### config.mk
export PLATFORM = ihp-sg13g2
export DESIGN_NAME = conv3x3_engine_flat
export DESIGN_NICKNAME = d
export VERILOG_FILES = /design/src/rtl/conv3x3_if.sv /design/src/rtl/conv3x3_engine.sv /design/src/flat_wrapper.sv
export SDC_FILE = /design/constraint.sdc
export NUM_CORES = 1
export LEC_CHECK = 0
export BUFFER_PORTS_ARGS = -buffer_cell sg13g2_buf_4
export CAP_MARGIN = 0
export CORE_MARGIN = 20
export CORE_UTILIZATION = 25
export DETAILED_ROUTE_END_ITERATION = 6
export PLACE_DENSITY = 0.47
export SLEW_MARGIN = 20
export SYNTH_ARGS = -nofsm -noshare
export SYNTH_HDL_FRONTEND = slang
export SYNTH_SLANG_ARGS = --single-unit
### constraint.sdc
create_clock -name clk -period 3.9 [get_ports clk]
set_clock_uncertainty 0.15 [all_clocks]
set_input_delay 0.585 -clock clk [delete_from_list [all_inputs] [get_ports clk]]
set_output_delay 0.585 -clock clk [all_outputs]
set_load 0.05 [all_outputs]
### src/rtl/conv3x3_if.sv
// conv3x3_if: window/kernel input handshake and result output handshake for conv3x3_engine.
interface conv3x3_if;
    logic                in_valid;
    logic                in_ready;
    logic [8:0][7:0]     pix_in;
    logic [8:0][7:0]     kernel_in;
    logic [1:0]          kernel_sel;
    logic                out_valid;
    logic                out_ready;
    logic [7:0]          pix_out;
    logic signed [19:0]  acc_out;
    modport master (
        output in_valid, pix_in, kernel_in, kernel_sel, out_ready,
        input  in_ready, out_valid, pix_out, acc_out
    );
    modport slave (
        input  in_valid, pix_in, kernel_in, kernel_sel, out_ready,
        output in_ready, out_valid, pix_out, acc_out
    );
endinterface

### src/rtl/conv3x3_engine.sv
// conv3x3_engine: sequential 3x3 multiply-accumulate, one tap per cycle, followed by
// a mode-dependent post-process (Sobel magnitude, sharpen clamp, box-blur divide by 9).
module conv3x3_engine (
    input  logic       clk,
    input  logic       rst_n,
    conv3x3_if.slave   bus
);
    typedef enum logic [1:0] {IDLE, MAC, POST, OUT} state_t;
    state_t             state_q, state_d;
    logic [8:0][7:0]    pix_q, pix_d;
    logic [8:0][7:0]    kern_q, kern_d;
    logic [1:0]         sel_q, sel_d;
    logic signed [19:0] acc_q, acc_d;
    logic [3:0]         idx_q, idx_d;
    logic [7:0]         pix_out_q, pix_out_d;
    logic signed [19:0] acc_out_q, acc_out_d;
    logic               accept;
    logic signed [16:0] prod;
    logic [19:0]        mag;
    logic [7:0]         sobel_pix, sharp_pix, blur_pix, mode_pix;
    logic [11:0]        blur_c;
    logic [24:0]        blur_p;

    assign accept = bus.in_valid && state_q == IDLE;

    always_ff @(posedge clk or negedge rst_n) begin
        if (!rst_n) begin
            state_q   <= IDLE;
            pix_q     <= '0;
            kern_q    <= '0;
            sel_q     <= '0;
            acc_q     <= '0;
            idx_q     <= '0;
            pix_out_q <= '0;
            acc_out_q <= '0;
        end else begin
            state_q   <= state_d;
            pix_q     <= pix_d;
            kern_q    <= kern_d;
            sel_q     <= sel_d;
            acc_q     <= acc_d;
            idx_q     <= idx_d;
            pix_out_q <= pix_out_d;
            acc_out_q <= acc_out_d;
        end
    end

    always_comb begin
        state_d = state_q;
        case (state_q)
            IDLE:    state_d = accept ? MAC : IDLE;
            MAC:     state_d = idx_q == 4'd8 ? POST : MAC;
            POST:    state_d = OUT;
            default: state_d = bus.out_ready ? IDLE : OUT;
        endcase
    end

    always_comb begin
        bus.in_ready  = state_q == IDLE;
        bus.out_valid = state_q == OUT;
        bus.pix_out   = pix_out_q;
        bus.acc_out   = acc_out_q;
    end

    // Window and kernel shift down one tap per MAC edge, so tap idx always sits in slot 0.
    always_comb begin
        prod = 17'($signed({1'b0, pix_q[0]})) * 17'($signed(kern_q[0]));
    end

    always_comb begin
        mag       = acc_q[19] ? 20'(-acc_q) : acc_q;
        sobel_pix = mag > 20'd255 ? 8'd255 : mag[7:0];
        sharp_pix = acc_q[19] ? 8'd0 : (acc_q > 20'sd255 ? 8'd255 : acc_q[7:0]);
        blur_c    = acc_q[19] ? 12'd0 : (acc_q > 20'sd2295 ? 12'd2295 : acc_q[11:0]);
        blur_p    = 25'(blur_c) * 25'd7282;
        blur_pix  = blur_p[23:16];
        mode_pix  = sel_q == 2'd3 ? blur_pix : (sel_q == 2'd2 ? sharp_pix : sobel_pix);
    end

    always_comb begin
        pix_d     = pix_q;
        kern_d    = kern_q;
        sel_d     = sel_q;
        acc_d     = acc_q;
        idx_d     = idx_q;
        pix_out_d = pix_out_q;
        acc_out_d = acc_out_q;
        if (accept) begin
            pix_d  = bus.pix_in;
            kern_d = bus.kernel_in;
            sel_d  = bus.kernel_sel;
            acc_d  = '0;
            idx_d  = '0;
        end else if (state_q == MAC) begin
            acc_d  = acc_q + 20'(prod);
            idx_d  = idx_q + 4'd1;
            pix_d  = {8'd0, pix_q[8:1]};
            kern_d = {8'd0, kern_q[8:1]};
        end else if (state_q == POST) begin
            acc_out_d = acc_q;
            pix_out_d = mode_pix;
        end
    end
endmodule
### src/flat_wrapper.sv
// flat-port wrapper written by rule: the top's interface ports become plain ports
module conv3x3_engine_flat 
  (clk, rst_n, bus_in_valid, bus_pix_in, bus_kernel_in, bus_kernel_sel, bus_out_ready, bus_in_ready, bus_out_valid, bus_pix_out, bus_acc_out);
  conv3x3_if bus_i ();
  input  logic clk;
  input  logic rst_n;
  input wire logic [$bits(bus_i.in_valid)-1:0] bus_in_valid;
  input wire logic [$bits(bus_i.pix_in)-1:0] bus_pix_in;
  input wire logic [$bits(bus_i.kernel_in)-1:0] bus_kernel_in;
  input wire logic [$bits(bus_i.kernel_sel)-1:0] bus_kernel_sel;
  input wire logic [$bits(bus_i.out_ready)-1:0] bus_out_ready;
  output wire logic [$bits(bus_i.in_ready)-1:0] bus_in_ready;
  output wire logic [$bits(bus_i.out_valid)-1:0] bus_out_valid;
  output wire logic [$bits(bus_i.pix_out)-1:0] bus_pix_out;
  output wire logic [$bits(bus_i.acc_out)-1:0] bus_acc_out;
  assign bus_i.in_valid = bus_in_valid;
  assign bus_i.pix_in = bus_pix_in;
  assign bus_i.kernel_in = bus_kernel_in;
  assign bus_i.kernel_sel = bus_kernel_sel;
  assign bus_i.out_ready = bus_out_ready;
  assign bus_in_ready = bus_i.in_ready;
  assign bus_out_valid = bus_i.out_valid;
  assign bus_pix_out = bus_i.pix_out;
  assign bus_acc_out = bus_i.acc_out;
  conv3x3_engine u_core (.clk(clk), .rst_n(rst_n), .bus(bus_i));
endmodule
==> reports/metrics.cfg, run 1 <==
[run_status]
status = finished with violations
violations = max-fanout violations

[min_path]
hold_class = register to register
hold_end = u_core.pix_q[13]
worstHoldStart = u_core.pix_q[13]
hold_depth = 2

[logic_synthesis]
syn_area_per_cell_um2 = 13.2
yosysTopAreaCell = dfrbpq_1
synth_top_area_share_pct = 34.2
ys_types = 37
yosysSeqAreaShare_pct = 34.2
syn-num-nets = 2313
syn_area_um2 = 28600
synth-seq-cells = 200
netlist_instances = 2163
synthTopCellsByArea = dfrbpq_1, nand2_1, xnor2_1
synthFlopType = dfrbpq_1
synth_warnings = 1

[timing]
setup_viol = 0
hold_viol = 0
slew_headroom_pct = 82.6
max_freq_mhz = 278
slew_violations = 0
setup_slack_ns = 0.298
period_minus_slack_ns = 3.60
drv_fanout = 1
rsz0062_at_grt = true
setup_tns_ns = 0
worst_pin_slew_ns = 0.436
fin_crit_sh_pct = 92.4
hold_slack_ns = 0.134

[global_route]
grt_max_degree = 17
grt_pass1_wl_um = 109000
overflow = 0
grt_usage_pct = 6.45
grt_pass1_vias = 15700
grt_antenna_before_repair = 0

[floorplanning]
die_w_um = 378
ios = 180
core_um2 = 112000
die_area_um2 = 143000
rows = 88
die_h_um = 378
taps = 0
initial_core_util_pct = 25.5

[place]
port_buffers = 179
dpl_worst_slack_ns = 0.164
dpl.hpwl_um = 58700
place_congestion = 0.548
placed_cells = 2360

[worst_setup_path]
reg2reg_depth = 21
critPathArrivalTime_ns = 3.62
crit_path_frequent_cell = a221oi_1
r2r-start = u_core.pix_q[1]
r2r_end = u_core.acc_q[16]
r2r_slack_ns = 0.30
required_ns = 3.92
worstPathMaxFanout = 7
path_class = register to register
startpoint_type = register
end_kind = register
critPathSlowestCell = a221oi_1
slowest_delay_ns = 0.24
cp_cell_sequence = buf_2 > buf_1 > a21oi_1 > nand2b_1 > a221oi_1 > xnor2_1 > a221oi_1 > or2_1 > a221oi_1 > a21o_1 > a22oi_1 > nor3_2 > nor3_1 > o21ai_1 > a22oi_1 > o21ai_1 > a21o_2 > a221oi_1 > o21ai_1 > a21o_1 > nand3_1

[detailed_routing]
routed-wl-metal3_um = 32400
post_drt_wl_per_cell_um = 29.4
first_pass_iters = 5
drc = 0
wl_metal4_um = 2230
via_per_inst = 6.35
num_vias = 15500
drtIter0Drc = 753
ant_nets = 0
wl_um = 71600
routedLengthmetal2_um = 37000

[clocking]
cts_buffers = 49
root_buffer = buf_16
clkTransAtPathRegs_ns = 0.03
h-tree-depth = 5
clock-sinks = 200
cts_tree = built
cts_buffer_depth = 3
cts_hold_buf = 0
clk_latency_ns = 0.31

[layout]
syn2layout_area_growth_pct = 16.0
drive_above_1_share_pct = 10.8
layout.nets = 2581
finalNonFillerCells = 2437
diodes = 0

[flow_run]
maxCapViolCount = 0

## layer usage
layer | global-route usage, % | vias to the layer above | share of wire (%)
Metal3 | 10.6 | 376 | 45
Metal2 | 15.6 | 7062 | 52
Metal5 | 0 | - | 0.015
Metal4 | 0.0911 | 4 | 3.1
Metal1 | - | 8035 | -
## cell usage after synthesis (42+ instances only)
cell      number
a21o_1        42
a21oi_1      102
a22oi_1      160
and2_1        45
buf_1        162
dfrbpq_1     200
inv_1         75
nand2_1      428
nand2b_1      42
nand3_1      107
nor2_1       107
o21ai_1      191
xnor2_1      145
xor2_1        50
## cell usage in the layout (no fill, tap or decap), types with 49 or more instances in the layout
| cell | count |
|---|---|
| a21oi_1 | 102 |
| a22oi_1 | 160 |
| buf_1 | 267 |
| buf_16 | 49 |
| buf_4 | 179 |
| dfrbpq_1 | 199 |
| inv_1 | 83 |
| nand2_1 | 428 |
| nand3_1 | 107 |
| nor2_1 | 107 |
| o21ai_1 | 191 |
| xnor2_1 | 145 |
| xor2_1 | 50 |
## sequential cells by signal (all words and copies together) (netlist names)
name	cells
u_core.bus.acc_out	20
u_core.sel_q	2
u_core.pix_q	72
u_core.acc_q	20
u_core.kern_q	72
u_core.idx_q	4
u_core.state_q	2
u_core.bus.pix_out	8
## cells by family after synthesis
group                  Yosys count  synth area share (%)
XOR/XNOR                       195                  9.88
buffers and inverters          316                  9.65
flip-flops                     200                  34.2
AO/OA/AOI/OAI                  531                  19.0
multiplexers                    15                 0.950
AND/OR/NAND/NOR                906                  26.3
## timing repair
item                                    4_1_cts  5_1_grt
gates resized for setup                       0        7
endpoints found under the setup margin        0        6
setup buffers                                 0       20
## final cells by class
cell class	instances	area, um2
clock buffer	49	2220
clock inverter	8	43.5
fill	7694	79200
inverter	75	408
multi-input combinational	1647	16100
sequential	200	9800
timing repair buffer	458	4640
## metrics by stage
stage | utilization [%] | cell area [um2]
2_1_floorplan | - | 28600
3_3_place_gp | 27.4 | 30800
3_5_place_dp | 27.4 | 30800
4_1_cts | 29.4 | 33000
5_1_grt | 29.6 | 33200
6_report | 29.6 | 33200
## worst max path at each step
stage / from / endpoint / slack, ns / cells after the start
CTS: u_core.pix_q[4] / u_core.acc_q[16] / 0.11 / 19
global placement: u_core.pix_q[1] / u_core.acc_q[16] / 0.25 / 21
global route: u_core.kern_q[2] / u_core.acc_q[16] / -0.02 / 19
floorplan: u_core.pix_q[4] / u_core.acc_q[16] / 0.79 / 25
detailed placement: u_core.pix_q[1] / u_core.acc_q[16] / 0.16 / 21
finish: u_core.pix_q[1] / u_core.acc_q[16] / 0.30 / 21
## critical path: cells and delay by family (launching register included)
family	cells	cell delay, ns
xor+xnor	1	0.17
flops	1	0.21
buf+inv	2	0.27
compound gates	13	2.13
simple gates	5	0.53
Power of run 1 is not shown: default switching activity piles up to over one toggle a cycle in this logic, so the estimate is an artifact.
==> run 2: changes to the inputs <==
Settings changed: PLACE_DENSITY 0.47 to default, PLACE_DENSITY_LB_ADDON from default to 0.15.
==> run 2 against run 1 <==
Against the previous run: the run still ends with max-fanout violations unresolved; critical path depth grew 1; worst hold slack worse by 0.0025 ns; sequential share of layout area is 0.14 points lower; utilization is 0.16 points higher; cell count up 0.33%; register-to-register slack got worse by 0.05 ns; count of clock-buffer cells in the layout unchanged.
==> reports/metrics.cfg, run 2 (synthesis gave the netlist of run 1 again) <==
[timing]
drv_fanout = 1  ; unchanged
setup_slack_ns = 0.244  ; -0.0543 ns
worst_pin_slew_ns = 0.395  ; -0.0416 ns
slew_violations = 0  ; unchanged
slew_headroom_pct = 84.3  ; +1.7 points
setup_viol = 0  ; unchanged
hold_viol = 0  ; unchanged
max_freq_mhz = 273  ; -1.5%
period_minus_slack_ns = 3.66  ; +0.0543 ns
fin_crit_sh_pct = 93.8  ; +1.4 points

[detailed_routing]
ant_nets = 0  ; unchanged
num_vias = 15400  ; -0.26%
first_pass_iters = 5  ; unchanged
drc = 0  ; unchanged
wl_um = 74300  ; +3.7%
post_drt_wl_per_cell_um = 30.4  ; +3.4%
drtIter0Drc = 733  ; -2.7%
via_per_inst = 6.31  ; -0.58%

[global_route]
grt_usage_pct = 6.76  ; +0.31 points
grt_pass1_vias = 15900  ; +0.97%
grt_max_degree = 17  ; unchanged
grt_pass1_wl_um = 113000  ; +3.3%
overflow = 0  ; unchanged
grt_antenna_before_repair = 0  ; unchanged

[clocking]
cts_tree = built
clock-sinks = 200  ; unchanged
root_buffer = buf_16
h-tree-depth = 5  ; unchanged
cts_buffer_depth = 3  ; unchanged
clkTransAtPathRegs_ns = 0.02  ; about the same
clk_latency_ns = 0.32  ; about the same
cts_buffers = 49  ; unchanged

[layout]
layout.nets = 2589  ; +0.31%
syn2layout_area_growth_pct = 16.6
final_area_um2 = 33400  ; +0.53%
reg.largest.list = u_core.kern_q (72), u_core.pix_q (72)
final_common_cell = nand2_1
fillerInstances = 7689  ; -0.065%
utilization_pct = 29.7  ; +0.16 points
drive_above_1_share_pct = 11.7  ; +0.95 points
diodes = 0  ; unchanged
multi_input_area_um2 = 16100  ; about the same
ff_latch_area_um2 = 9800  ; about the same
mostFrequentLayoutCells = nand2_1, buf_1, dfrbpq_1

[worst_setup_path]
end_kind = register
r2r_slack_ns = 0.24  ; -0.05 ns
worstPathMaxFanout = 7  ; unchanged
required_ns = 3.95  ; +0.03 ns
critPathArrivalTime_ns = 3.70  ; +0.08 ns
startpoint_type = register
path_class = register to register

[place]
placed_area_um2 = 30800  ; +0.13%
dpl.hpwl_um = 60900  ; +3.8%
dpl_worst_slack_ns = 0.169  ; +0.00579 ns
port_buffers = 179  ; unchanged
place_congestion = 0.536  ; -2.2%

[floorplanning]
die_h_um = 378  ; unchanged
initial_core_util_pct = 25.5  ; unchanged
rows = 88  ; unchanged
ios = 180  ; unchanged
taps = 0  ; unchanged
core_um2 = 112000  ; unchanged
die_w_um = 378  ; unchanged
die_area_um2 = 143000  ; unchanged

[run_status]
status = finished with violations
violations = max-fanout violations

[flow_run]
maxCapViolCount = 0  ; unchanged

[min_path]
hold_class = register to register

-- run 2: worst paths after layout --
| check | endpoint | start | cells after the start |
|---|---|---|---|
| worst max-delay path | u_core.acc_q[16] | u_core.kern_q[0] | 22 |
| worst min-delay path | u_core.bus.acc_out[8] | u_core.bus.acc_out[8] | 2 |
| worst max register to register | u_core.acc_q[16] | u_core.kern_q[0] | 22 |
| worst min register to register | u_core.bus.acc_out[8] | u_core.bus.acc_out[8] | 2 |
| max in group asynchronous | u_core.acc_q[5] | rst_n | 5 |
| min in group asynchronous | u_core.kern_q[61] | rst_n | 1 |
-- run 2: layer usage --
metal	wire [um]	vias to the layer above	part of all wire [%]	global-route usage, %
Metal5	15	-	0.020	0
Metal2	38400	7098	52	16.1
Metal1	-	8047	-	-
Metal4	1860	3	2.5	0.0147
Metal3	34100	289	46	11.3
-- run 2: final cells by class --
cell class	count	share of cell area [%]
multi-input combinational	1647	48.2
clock inverter	8	0.130
inverter	75	1.22
timing repair buffer	466	14.4
clock buffer	49	6.66
sequential	200	29.4
-- run 2: timing repair --
action,CTS,global route
endpoints found under the setup margin,0,5
resized for setup,0,12
hold buffers,0,0
setup buffers,0,35
-- run 2: through the flow --
step | TNS, ns | hold slack, ns | std cells
after floorplan | 0 | 0.117 | 2163
after global placement | 0 | 0.127 | 2353
after detailed placement | 0 | 0.129 | 2353
after CTS | 0 | 0.137 | 2410
after global routing | -0.0182 | 0.107 | 2445
final | 0 | 0.131 | 2445
-- run 2: critical path: stages, from the launching register on --
cell,delay [ns]
dfrbpq_1,0.26
buf_1,0.18
a21oi_1,0.09
o21ai_1,0.23
xnor2_1,0.15
xnor2_1,0.12
buf_2,0.11
xor2_1,0.11
xnor2_1,0.16
nand3b_1,0.11
nand3_1,0.14
xnor2_1,0.22
a21oi_2,0.11
nor4_1,0.24
o21ai_1,0.11
a22oi_1,0.14
buf_2,0.17
o21ai_1,0.14
a21o_2,0.20
a221oi_1,0.15
o21ai_1,0.11
a21o_1,0.12
nand3_1,0.04
Power of run 2 is left out for the same reason.
==> run 3: changes to the inputs <==
--- a/config.mk
+++ b/config.mk
@@ -9,2 +9,3 @@
 export CAP_MARGIN = 0
+export CORE_ASPECT_RATIO = 1.75
 export CORE_MARGIN = 20
--- a/constraint.sdc
+++ b/constraint.sdc
@@ -4,2 +4,2 @@
 set_output_delay 0.585 -clock clk [all_outputs]
-set_load 0.05 [all_outputs]
+set_load 0.02 [all_outputs]
==> run 3 against run 2 <==
Against the previous run: the flow still finishes with violations (max-fanout violations); first-iteration DRC count increased by 39%; die area increased by 0.74%; cell area increased by 0.35%; critical path depth decreased by 1; critical path type unchanged; largest cell class unchanged.
==> reports/metrics.cfg, run 3 (synthesis gave the netlist of run 1 again) <==
[run_status]
status = finished with violations
violations = max-fanout violations

[clocking]
clk_latency_ns = 0.32  ; about the same
cts_hold_buf = 0  ; unchanged
cts_tree = built
root_buffer = buf_16
cts_buffers = 49  ; unchanged
cts_buffer_depth = 3  ; unchanged
clock-sinks = 200  ; unchanged
h-tree-depth = 5  ; unchanged
clkTransAtPathRegs_ns = 0.02  ; about the same

[place]
dpl.hpwl_um = 66000  ; +8.2%
place_congestion = 0.542  ; +1.1%
port_buffers = 179  ; unchanged

[timing]
fin_crit_sh_pct = 93.4  ; -0.35 points
max_freq_mhz = 275  ; +0.37%
hold_viol = 0  ; unchanged
slew_violations = 0  ; unchanged
slew_headroom_pct = 79.4  ; -4.9 points
drv_fanout = 1  ; unchanged
period_minus_slack_ns = 3.64  ; -0.0135 ns
rsz0062_at_grt = false
setup_tns_ns = 0  ; unchanged
setup_viol = 0  ; unchanged
worst_pin_slew_ns = 0.517  ; +0.122 ns

[detailed_routing]
first_pass_iters = 5  ; unchanged
ant_nets = 0  ; unchanged
drtIter0Drc = 1016  ; +39%
wl_um = 78900  ; +6.2%
drc = 0  ; unchanged
via_per_inst = 6.47  ; +2.5%
num_vias = 16000  ; +3.6%
post_drt_wl_per_cell_um = 31.9  ; +5.1%

[worst_setup_path]
worstPathMaxFanout = 8  ; +1
r2r_slack_ns = 0.26  ; about the same
reg2reg_depth = 21  ; -4.5%
end_kind = register
required_ns = 3.95  ; about the same
critPathArrivalTime_ns = 3.69  ; about the same
cp-startpoint = u_core.acc_q[2]
critical_path.endpoint = u_core.bus.pix_out[4]
path_class = register to register
startpoint_type = register
r2r-start = u_core.acc_q[2]
r2r_end = u_core.bus.pix_out[4]

[global_route]
overflow = 0  ; unchanged
grt_max_degree = 17  ; unchanged
grt_pass1_wl_um = 117000  ; +3.4%
grt_antenna_before_repair = 0  ; unchanged
grt_pass1_vias = 15700  ; -0.84%
grt_usage_pct = 7.09  ; +0.33 points

[layout]
reg.largest.list = u_core.kern_q (72), u_core.pix_q (72)
diodes = 0  ; unchanged
layout.nets = 2615  ; +1.0%
drive_above_1_share_pct = 11.3  ; -0.45 points
syn2layout_area_growth_pct = 17.0
final_common_cell = nand2_1
mostFrequentLayoutCells = nand2_1, buf_1, dfrbpq_1

[floorplanning]
taps = 0  ; unchanged
die_w_um = 296  ; -22%
die_h_um = 488  ; +29%
die_area_um2 = 144000  ; +0.74%
ios = 180  ; unchanged
rows = 117  ; +33%
core_um2 = 113000  ; +0.47%
initial_core_util_pct = 25.4  ; -0.12 points

[min_path]
hold_class = register to register
worstHoldStart = u_core.bus.acc_out[1]

[flow_run]
maxCapViolCount = 0  ; unchanged

run 3: cell types whose count changed in the layout (fill, tap and decap cells not counted), sizes merged:
| cell | before | now |
|---|---|---|
| buf | 515 | 541 |
run 3: final cells by class:
cell class | instances | area (um2)
Fill cell | 7770 | 79400
Multi-Input combinational cell | 1647 | 16100
Sequential cell | 200 | 9800
Timing Repair Buffer | 492 | 4940
Clock buffer | 49 | 2220
Inverter | 75 | 408
Clock inverter | 8 | 43.5
run 3: through the flow:
| stage | util (%) | setup slack, ns | hold WS (ns) | cell area [um2] | cells |
|---|---|---|---|---|---|
| 2_1_floorplan | - | 0.788 | 0.117 | 28600 | 2163 |
| 3_3_place_gp | 27.6 | 0.243 | 0.126 | 31200 | 2411 |
| 3_5_place_dp | 27.6 | 0.228 | 0.129 | 31200 | 2411 |
| 4_1_cts | 29.6 | 0.192 | 0.136 | 33500 | 2468 |
| 5_1_grt | 29.7 | 0.000833 | 0.145 | 33500 | 2471 |
| 6_report | 29.7 | 0.257 | 0.133 | 33500 | 2471 |
run 3: worst min path at each step:
stage,endpoint,slack (ns),cells past startpoint
after floorplan,u_core.kern_q[10],0.12,2
after global placement,u_core.bus.acc_out[2],0.13,2
after detailed placement,u_core.pix_q[23],0.13,2
after CTS,u_core.bus.acc_out[11],0.14,2
after global routing,u_core.kern_q[57],0.15,2
final,u_core.bus.acc_out[1],0.13,2
run 3: per-layer routing:
layer   share of wire (%)  wire length [um]  vias up  GRT usage, %
Metal5                  0                 0        -             0
Metal4                4.7              3680        0         0.433
Metal3                 39             30600      411          9.65
Metal2                 57             44600     7474          19.4
Metal1                  -                 -     8104             -
run 3: worst max-delay path, stage by stage, from the launching register on:
cell and delay (ns):
dfrbpq_1 0.20, buf_1 0.20, buf_1 0.21, xor2_1 0.16, nand2b_1 0.09, nand4_1 0.27
buf_1 0.20, nand3_1 0.07, o21ai_1 0.06, o21ai_1 0.20, a21o_1 0.20, nor4_1 0.09
nor4_2 0.23, inv_1 0.09, a21o_1 0.12, a221oi_1 0.19, and2_1 0.14, a221oi_1 0.05
buf_2 0.12, mux2_1 0.13, nor4_1 0.24, a21o_1 0.12
run 3: timing repair:
| action | 4_1_cts | 5_1_grt |
|---|---|---|
| gates resized for setup | 0 | 2 |
| setup buffers | 0 | 3 |
| endpoints found under the setup margin | 0 | 6 |
Power of run 3 is left out for the same reason.
